--- config.mk ---
export PLATFORM = asap7
export DESIGN_NAME = gpu_sequencer
export DESIGN_NICKNAME = d
export VERILOG_FILES = /design/src/rtl/gpu_sequencer.sv
export SDC_FILE = /design/constraint.sdc
export NUM_CORES = 1
export LEC_CHECK = 0
export BUFFER_PORTS_ARGS = -buffer_cell BUFx2_ASAP7_75t_R
export CAP_MARGIN = 10
export CORE_AREA = 1.5 1.5 34.9 21.8
export CORNER = WC
export CTS_CLUSTER_DIAMETER = 20
export DETAILED_ROUTE_END_ITERATION = 10
export DIE_AREA = 0 0 36.4 23.3
export GPL_TIMING_DRIVEN = 0
export PLACE_DENSITY = 0.58
export SETUP_SLACK_MARGIN = 50.0
export SLEW_MARGIN = 10
export SYNTH_ARGS = -nofsm -noshare
export SYNTH_HDL_FRONTEND = slang
export SYNTH_SLANG_ARGS = --single-unit
--- constraint.sdc ---
# times in ps, capacitances in fF
create_clock -name clk -period 1280 [get_ports clk]
set_input_delay 128 -clock clk [delete_from_list [all_inputs] [get_ports clk]]
set_output_delay 128 -clock clk [all_outputs]
set_load 10 [all_outputs]
--- src/rtl/gpu_sequencer.sv ---
// gpu_sequencer: per-pixel shader opcode sequencer driving the broadcast global registers
module gpu_sequencer #(
  parameter int BIT_WIDTH  = 8,
  parameter int PROG_DEPTH = 16,
  parameter int PC_W       = $clog2(PROG_DEPTH) + 1
) (
  input  logic                   clk,
  input  logic                   reset,
  input  logic                   prog_we,
  input  logic [PC_W-2:0]        prog_addr,
  input  logic [15:0]            prog_wdata,
  input  logic                   cfg_we,
  input  logic [3:0]             cfg_addr,
  input  logic [BIT_WIDTH-1:0]   cfg_wdata,
  input  logic                   start,
  input  logic [BIT_WIDTH-1:0]   pixel_x,
  input  logic [BIT_WIDTH-1:0]   pixel_y,
  output logic [15:0]            opcode,
  output logic                   execute,
  output logic [9*BIT_WIDTH-1:0] global_registers,
  output logic                   busy,
  output logic                   done,
  output logic                   wr_ignored
);
  typedef enum logic [1:0] {IDLE, RUN, DONE} state_t;
  state_t state, state_d;
  logic [15:0] mem [PROG_DEPTH];
  logic [PC_W-1:0] pc, pc_d;
  logic [15:0] fetch;
  logic fetch_halt, cfg_ok, issue;
  logic [8:0][BIT_WIDTH-1:0] g;
  assign fetch = mem[state == IDLE ? '0 : pc[PC_W-2:0]];
  assign fetch_halt = fetch[15:14] == 2'b11 && !fetch[8] && fetch[7:0] == 8'hFF;
  assign cfg_ok = cfg_addr >= 4'd2 && cfg_addr <= 4'd8;
  assign busy = state != IDLE;
  assign done = state == DONE;
  assign global_registers = g;
  always_comb begin
    issue = (state == IDLE && start || state == RUN && pc != PC_W'(PROG_DEPTH)) && !fetch_halt;
    state_d = state == DONE || state == IDLE && !start ? IDLE : issue ? RUN : DONE;
    pc_d = state == IDLE && start ? PC_W'(1) : state == RUN && issue ? pc + PC_W'(1) : pc;
  end
  always_ff @(posedge clk) begin
    if (reset) begin
      state <= IDLE;
      pc <= '0;
      opcode <= '0;
      execute <= 1'b0;
      wr_ignored <= 1'b0;
      g <= '0;
    end else begin
      state <= state_d;
      pc <= pc_d;
      opcode <= issue ? fetch : '0;
      execute <= issue;
      wr_ignored <= prog_we && state != IDLE || cfg_we && !cfg_ok;
      if (state == IDLE && start) begin
        g[0] <= pixel_x;
        g[1] <= pixel_y;
      end
      if (cfg_we && cfg_ok) g[cfg_addr] <= cfg_wdata;
    end
  end
  always_ff @(posedge clk)
    if (prog_we && state == IDLE && !reset) mem[prog_addr] <= prog_wdata;
endmodule

==> metrics.yaml, run 1 <==
fin_crit_sh_pct: 59.49
final_common_cell: "BUFx2"
yosys-top-cells-area: "DFFHQNx1, AO21x1, NOR2x1"
tritoncts: "built"
finalClockSkew_ps: 14.01
synth_area_leader_cell: "DFFHQNx1"
gr-usage-m2_pct: 24.44
grtUsageTotal_pct: 8.863
regToRegEndpoint: "pc[4]"
grt_pass1_vias: 14720
startpoint: "state[0]"
critPathKind: "register to register"
die_x_um: 36.40
worst_pin_slew_ps: 172.3
dpl_cell_area_um2: 247.9
avgSynthCellArea_um2: 0.1299
start_kind: "register"
slew_headroom_pct: 46.15
yosys.area_share.simple_pct: 19.66
finalNetCount: 2005
rsz0062_at_grt: "false"
power.density_nw_per_um2: 3202
clockRootBuffer: "BUFx8"
r2r-start: "state[0]"
ys_types: 33
core_um2: 666.8
final_max_slew_viol_count: 0
setup_viol: 0
fin_area_um2: 256.7
ff2ff_path_depth: 13
maxCapViolCount: 0
min_to: "mem[0][10]"
most-common-layout-cells: "BUFx2, DFFHQNx1, AO21x1"
async_reset_ff_share_pct: 0
worst-r2r-setup-slack_ps: 519
avgViaCountPerCell: 7.934
cts_resized: 0
hpwl_um: 4978
grt_use_m4_pct: 2.790
netlist_area_um2: 232.0
irDropWorstVdd_v: 0.0009865
synth_compound_area_share_pct: 26.56
globalplace.congestion: 0.5860
p_leak_nw: 3173
worstPathArrival_ps: 870
clock_sinks: 353
syn_nets: 1839
yosysWarningCount: 1
area_delta_synth_final_pct: 10.61
rows: 74
cp_max_fo: 10
hold_path_depth: 2
clock_latency_ps: 132
hp-start: "prog_wdata[10]"
port_buffers: 144
cts_buffer_depth: 3
grt_max_degree: 25
hp-class: "primary input to register"
critPathCaptureType: "register"
routed_wl_um: 6479
post-route-drc-count: 0
synth_fa_ha_area_share_pct: 0
total_power_uw: 821.9
grt_use_m3_pct: 14.97
ys_ff_latch: 353
synth_comb_area_leader: "compound AO/OA/AOI/OAI gates"
netlist_instances: 1786
start_util_pct: 34.80
synth_xor_area_share_pct: 0
die_area_um2: 848.1
cp.required_ps: 1389
yosysSeqAreaShare_pct: 44.36
gr-max-usage-layer: "M2"
clk_pin_slew_worst_paths_ps: 27
synth_top_area_share_pct: 44.36
grt_first_pass_wirelength_um: 9112
cts_setup_buffers: 0
ant_nets: 0
cts_made_buffers: 20
fin_tns_setup_ps: 0
num_io_pins: 145
postCtsHoldBufs: 0
final-hold-violation-count: 0
antennaDiodeCount: 0
status: "finished clean"
drt_iter0_markers: 499
grt_overflow: 0
fmax_mhz: 1313
wire_per_inst_um: 3.012
drt_pre_antenna_iters: 4
layout-drive-gt1-share_pct: 32.82
vias: 17070
htreeDepth: 1
synth_flop_cell: "DFFHQNx1"
min_period_ps: 761.5
die_y_um: 23.30
-- per-stage QoR --
| stage | utilization [%] | cells | setup WS [ps] | hold slack (ps) |
|---|---|---|---|---|
| floorplan | - | 1786 | 643.3 | 100.7 |
| global placement | 37.19 | 2116 | 544.3 | 103.5 |
| detailed placement | 37.19 | 2116 | 542.6 | 103.7 |
| CTS | 38.49 | 2151 | 533.9 | 34.69 |
| global route | 38.49 | 2151 | 503.9 | 34.84 |
| finish | 38.49 | 2151 | 518.5 | 39.67 |
-- synth_stat cells, types with 7 or more instances --
cell,count
AOI211x1,22
OAI21x1,21
OR4x1,7
AND2x2,73
OAI22x1,18
BUFx3,12
OA211x2,112
OR2x2,36
BUFx2,206
NOR2x1,264
OA21x2,14
AND3x1,21
NAND2x1,86
AO21x1,307
AO221x1,53
DFFHQNx1,353
OR3x1,18
INVx1,123
-- worst max path at each step --
stage | end | slack [ps]
6_report | pc[4] | 519
3_5_place_dp | pc[4] | 543
5_1_grt | opcode[11] | 504
3_3_place_gp | pc[4] | 544
2_1_floorplan | pc[1] | 643
4_1_cts | opcode[9] | 534
-- flip-flops by register name (all words and copies together) (netlist names) --
register          count
opcode               16
wr_ignored            1
state                 2
mem                 256
pc                    5
execute               1
global_registers     72
-- power by group --
group / total, mW / internal, mW / switching (mW)
logic: 0.223 / 0.115 / 0.105
clock network: 0.195 / 0.105 / 0.0899
registers: 0.404 / 0.361 / 0.0415
-- final cells by class --
| class | instances | area, µm² |
|---|---|---|
| Multi-Input combinational cell | 1089 | 107.2 |
| Tap cell | 186 | 5.424 |
| Clock buffer | 31 | 8.106 |
| Sequential cell | 353 | 102.9 |
| Inverter | 123 | 5.380 |
| Buffer | 221 | 16.48 |
| Timing Repair Buffer | 144 | 10.50 |
| Fill cell | 3174 | 410.1 |
| Clock inverter | 4 | 0.5978 |
-- layer usage --
layer	up-vias	wire (µm)
M7	-	0
M6	0	0
M5	2	178
M4	165	772
M3	1256	2574
M2	9348	2954
M1	6294	-
-- critical path, cell delays in order, from the launching register on --
cell	delay (ps)
DFFHQNx1	104
BUFx3	56
AOI21x1	24
BUFx2	58
BUFx2	70
BUFx2	71
AO221x1	46
AO32x1	43
OAI21x1	40
NAND3x1	54
OA21x2	49
BUFx4f	40
AND3x1	41
OA21x2	32
-- cells by family after synthesis --
family / count (synthesis)
AO/OA/AOI/OAI: 574
AND/OR/NAND/NOR: 515
flip-flops: 353
buffers and inverters: 344
No activity file was read; power rests on OpenSTA's default activity.
==> run 2: changes to the inputs <==
Clock period 1280 ps to 750 ps, I/O delays scaled along.
==> run 2 against run 1 <==
Effect of this change: wire length is 0.49% higher; die area is the same; clock skew grew 0.87 ps; via count increased by 0.74%; clock power up 71%; utilization is 0.48 points higher; combinational power rose by 73%; count of clock-buffer cells in the layout is the same; worst hold slack worse by 38 ps; register-to-register slack worse by 460 ps; sequential share of layout area shrank 0.49 points; non-clock buffer count is 33 higher.
==> metrics.yaml, run 2 (synthesized netlist as in run 1, its figures left out) <==
final_common_cell: "BUFx2"
cts_made_buffers: 20  # unchanged
cp.required_ps: 859  # -530 ps
final_max_slew_viol_count: 0  # unchanged
rsz0062_at_grt: "false"
finalClockSkew_ps: 14.88  # +0.8662 ps
largest_reg_flops: 256  # unchanged
critPathCaptureType: "register"
rows: 74  # unchanged
worst_pin_slew_ps: 145.0  # -27.33 ps
die_x_um: 36.40  # unchanged
p_sw_uw: 406.6  # +72%
fmax_mhz: 1448  # +10%
fin_tns_setup_ps: 0  # unchanged
fillers: 3194  # +0.63%
cp_slowest_cell: "DFFHQNx1"
p_seq_share_pct: 48.9  # -0.3 points
path_cells: "BUFx6f > AO21x2 > BUFx6f > BUFx2 > AO221x1 > AO32x1 > OA21x2 > OR5x1 > OA21x2 > BUFx4f > NAND2x1 > AND3x1"
avgViaCountPerCell: 7.871  # -0.78%
most-common-layout-cells: "BUFx2, DFFHQNx1, AO21x1"
critPathKind: "register to register"
die_area_um2: 848.1  # unchanged
grt_overflow: 0  # unchanged
p_sw_share_pct: 28.86  # +0.045 points
path_buf_inv: 4  # -1
maxCapViolCount: 0  # unchanged
hp-class: "primary input to register"
p_comb_share_pct: 27.4  # +0.3 points
grt_max_degree: 25  # unchanged
grtUsageTotal_pct: 8.870  # about the same
slew_headroom_pct: 54.69  # +8.5 points
start_util_pct: 34.80  # unchanged
worstPathArrival_ps: 800  # -71 ps
grt_pass1_vias: 14830  # +0.73%
setup_viol: 0  # unchanged
start_kind: "register"
globalplace.congestion: 0.5860  # unchanged
clockRootBuffer: "BUFx8"
cp_max_fo: 10  # unchanged
layout-drive-gt1-share_pct: 34.18  # +1.4 points
seq_area_um2: 102.9  # unchanged
status: "finished clean"
vias: 17190  # +0.74%
min_period_ps: 690.8  # -70.66 ps
area_delta_synth_final_pct: 12.00
fin_crit_sh_pct: 92.11  # +33 points
wire_per_inst_um: 2.981  # -1.0%
finalNetCount: 2038  # +1.6%
regMostFlops: "mem"
fin_cells: 2184  # +1.5%
final-hold-violation-count: 0  # unchanged
core_um2: 666.8  # unchanged
tritoncts: "built"
port_buffers: 144  # unchanged
grt_first_pass_wirelength_um: 9123  # +0.12%
drt_pre_antenna_iters: 4  # unchanged
power.internal_uw: 998.9  # +72%
clock_latency_ps: 132  # about the same
clk_pin_slew_worst_paths_ps: 28  # about the same
multiInputGateArea_um2: 107.3  # about the same
clock_sinks: 353  # unchanged
ant_nets: 0  # unchanged
hpwl_um: 4978  # unchanged
cts_buffer_depth: 3  # unchanged
dp.cells: 2116  # unchanged
crit_path_max_incr_delay_ps: 108  # +3 ps
die_y_um: 23.30  # unchanged
power.density_nw_per_um2: 5421  # +69%
routed_wl_um: 6511  # +0.49%
crit_family: "compound AO/OA/AOI/OAI gates"
antennaDiodeCount: 0  # unchanged
p_leak_nw: 3244  # +2.2%
htreeDepth: 1  # unchanged
drt_iter0_markers: 455  # -8.8%
num_io_pins: 145  # unchanged
clockPowerShare_pct: 23.7  # about the same
post-route-drc-count: 0  # unchanged
irDropWorstVdd_v: 0.001678  # +70%
[run 2: worst register-to-register path, stage delays in order, from the launching register on]
cell and delay [ps]:
DFFHQNx1 108, BUFx6f 47, AO21x2 58, BUFx6f 47
BUFx2 38, AO221x1 49, AO32x1 58, OA21x2 38
OR5x1 81, OA21x2 49, BUFx4f 40, NAND2x1 22
AND3x1 37
[run 2: worst paths after layout]
| check | slack [ps] | start | endpoint | depth (start not counted) |
|---|---|---|---|---|
| max | 59 | pc[0] | pc[3] | 12 |
| min | 2 | reset | opcode[9] | 2 |
| max reg2reg | 59 | pc[0] | pc[3] | 12 |
| min reg2reg | 105 | mem[5][15] | mem[5][15] | 2 |
[run 2: per-stage QoR]
step                      utilization (%)  cell area (µm²)  power (mW)  setup WS (ps)  hold slack (ps)
after floorplan                         -            232.0       1.013          113.3            68.79
after global placement              37.19            247.9       1.074          14.31            103.5
after CTS                           38.72            258.2       1.406          50.58            1.983
final                               38.97            259.9       1.409          59.17            1.967
after global routing                38.97            259.9       1.448          49.61            1.484
after detailed placement            37.19            247.9       1.078          12.57            103.7
[run 2: layer usage]
layer	GRT usage, %	routed length [µm]
M6	0	2
M4	2.871	743
M7	0	0
M3	15.02	2605
M5	1.278	168
M2	24.39	2991
[run 2: area by class of cell]
class,count,share of cell area (%)
clock buffers,31,3.120
inverters,123,2.087
plain buffers,221,6.565
flip-flops and latches,353,39.61
multi-input cells,1089,41.30
clock inverters,4,0.2300
well taps,186,2.087
repair buffers,177,5.005
[run 2: timing repair]
item | 4_1_cts | 5_1_grt
setup buffers | 2 | 13
hold buffers | 16 | 0
setup endpoints to repair | 20 | 10
gates cloned | 0 | 2
endpoints found under the hold margin | 96 | 0
pin swaps | 0 | 5
resized for setup | 10 | 24
[run 2: power groups by stage]
stage	logic [mW]	registers (mW)	clock network, mW
after CTS	0.380	0.689	0.338
after global placement	0.372	0.702	0
after floorplan	0.319	0.694	0
after global routing	0.404	0.695	0.350
after detailed placement	0.376	0.703	0
final	0.386	0.689	0.334
==> run 3: changes to the inputs <==
Settings changed: MAX_ROUTING_LAYER from default to M5.
==> run 3 against run 2 <==
Effect of this change: sequential power about the same; combinational power about the same; global-route usage up 2.7 points; power about the same; critical path type unchanged; largest cell class unchanged; highest routed layer is now M5.
==> metrics.yaml, run 3 (synthesized netlist as in run 1, its figures left out) <==
status: "finished clean"
most-common-layout-cells: "BUFx2, DFFHQNx1, AO21x1"
worst_pin_slew_ps: 136.5  # -8.514 ps
critPathKind: "register to register"
rows: 74  # unchanged
path_buf_inv: 5  # +1
clockPowerShare_pct: 23.7  # about the same
fin_crit_sh_pct: 91.52  # -0.59 points
post-route-drc-count: 0  # unchanged
clockRootBuffer: "BUFx8"
hpwl_um: 4978  # unchanged
pre_cts_ws_ps: 12.47  # -0.1077 ps
grt_overflow: 0  # unchanged
antennaDiodeCount: 0  # unchanged
worst-r2r-setup-slack_ps: 64  # +4 ps
hp-class: "primary input to register"
p_sw_share_pct: 28.86  # about the same
p_comb_share_pct: 27.4  # about the same
hold_path_depth: 2  # unchanged
avgViaCountPerCell: 7.872  # about the same
final_common_cell: "BUFx2"
ff2ff_path_depth: 13  # +1
finalNetCount: 2036  # -0.098%
whs_ps: 1.089  # -0.8785 ps
gr-max-usage-layer: "M2"
min_period_ps: 686.4  # -4.401 ps
fin_area_um2: 259.7  # about the same
start_util_pct: 34.80  # unchanged
min_to: "opcode[9]"
tritoncts: "built"
vias: 17180  # -0.081%
clock_latency_ps: 132  # about the same
drt_iter0_markers: 499  # +9.7%
cp_max_fo: 10  # unchanged
grt_pass1_vias: 14750  # -0.56%
maxCapViolCount: 0  # unchanged
largest_reg_flops: 256  # unchanged
clk_pin_slew_worst_paths_ps: 27  # about the same
p_seq_share_pct: 48.9  # about the same
start_kind: "register"
dpl_cell_area_um2: 247.9  # unchanged
gr-usage-m2_pct: 24.65  # +0.26 points
crit_family: "buffers and inverters"
cp_common_cell: "BUFx3"
hp-start: "reset"
core_um2: 666.8  # unchanged
p_leak_nw: 3241  # about the same
drt_pre_antenna_iters: 4  # unchanged
cts_made_buffers: 20  # unchanged
die_x_um: 36.40  # unchanged
irDropWorstVdd_v: 0.001690  # +0.70%
rsz0062_at_grt: "false"
startpoint: "state[0]"
regToRegEndpoint: "pc[0]"
ant_nets: 0  # unchanged
r2r-start: "state[0]"
routed_wl_um: 6514  # about the same
slew_headroom_pct: 57.35  # +2.7 points
cp_slowest_cell: "DFFHQNx1"
clock_sinks: 353  # unchanged
cts_buffer_depth: 3  # unchanged
final_max_slew_viol_count: 0  # unchanged
grt_use_m4_pct: 2.618  # -0.25 points
grt_use_m3_pct: 15.09  # +0.067 points
die_y_um: 23.30  # unchanged
num_io_pins: 145  # unchanged
power.density_nw_per_um2: 5421  # about the same
htreeDepth: 1  # unchanged
port_buffers: 144  # unchanged
layout-drive-gt1-share_pct: 34.07  # -0.12 points
fmax_mhz: 1457  # +0.64%
area_delta_synth_final_pct: 11.93  # about the same
crit_path_max_incr_delay_ps: 96  # -11 ps
globalplace.congestion: 0.6536  # +12%
critPathCaptureType: "register"
worstPathArrival_ps: 815  # +16 ps
final-hold-violation-count: 0  # unchanged
die_area_um2: 848.1  # unchanged
setup_viol: 0  # unchanged
regMostFlops: "mem"
grtUsageTotal_pct: 11.55  # +2.7 points
power.internal_uw: 998.3  # about the same
cp.required_ps: 879  # +20 ps
wire_per_inst_um: 2.985  # +0.14%
path_cells: "BUFx3 > AOI21x1 > BUFx3 > BUFx4f > BUFx3 > AO221x1 > AO22x1 > OAI21x1 > BUFx2 > NAND2x1 > OR4x1 > OR4x1 > AND3x1"
grt_first_pass_wirelength_um: 9126  # about the same
setup_slack_ps: 63.57  # +4.401 ps
p_sw_uw: 406.4  # about the same
finalClockSkew_ps: 13.61  # -1.271 ps
grt_max_degree: 25  # unchanged
fin_tns_setup_ps: 0  # unchanged
[run 3: cell count changes in the layout (fill, tap and decap cells not counted), sizes merged]
cell  before  now
BUF      429  427
[run 3: worst max path at each step]
stage               endpoint  slack (ps)  cells past startpoint
floorplan              pc[1]         113                     11
global placement       pc[4]          14                     13
detailed placement     pc[4]          12                     13
CTS                    pc[3]          50                     12
global route           pc[0]          54                     13
finish                 pc[0]          64                     13
[run 3: timing repair]
action                                 CTS  global route
resized for setup                       10            23
setup endpoints to repair               20            10
gates cloned                             0             2
pin swaps                                0             6
hold buffers                            16             0
endpoints found under the hold margin   96             0
setup buffers                            2            11
[run 3: area by class of cell]
type	instances	area, µm²
Sequential cell	353	102.9
Tap cell	186	5.424
Fill cell	3193	407.1
Clock inverter	4	0.5978
Inverter	123	5.409
Timing Repair Buffer	175	12.87
Multi-Input combinational cell	1089	107.3
Buffer	221	17.04
Clock buffer	31	8.106
[run 3: layer usage]
metal  part of all wire (%)  vias to the layer above  wire length, µm
M1                        -                     6356                -
M7                        0                        -                0
M5                      2.3                        0              149
M3                       40                     1179             2606
M4                       11                      153              691
M6                        0                        0                0
M2                       47                     9489             3066
[run 3: metrics by stage]
step	power [mW]	utilization, %	std cells
global route	1.447	38.95	2182
floorplan	1.013	-	1786
finish	1.408	38.95	2182
global placement	1.074	37.19	2116
detailed placement	1.078	37.19	2116
CTS	1.406	38.72	2169
[run 3: power groups by stage]
stage / sequential [mW] / clock, mW / combinational (mW)
global placement: 0.702 / 0 / 0.372
floorplan: 0.694 / 0 / 0.319
detailed placement: 0.703 / 0 / 0.376
CTS: 0.689 / 0.338 / 0.380
finish: 0.689 / 0.333 / 0.386
global route: 0.694 / 0.350 / 0.403
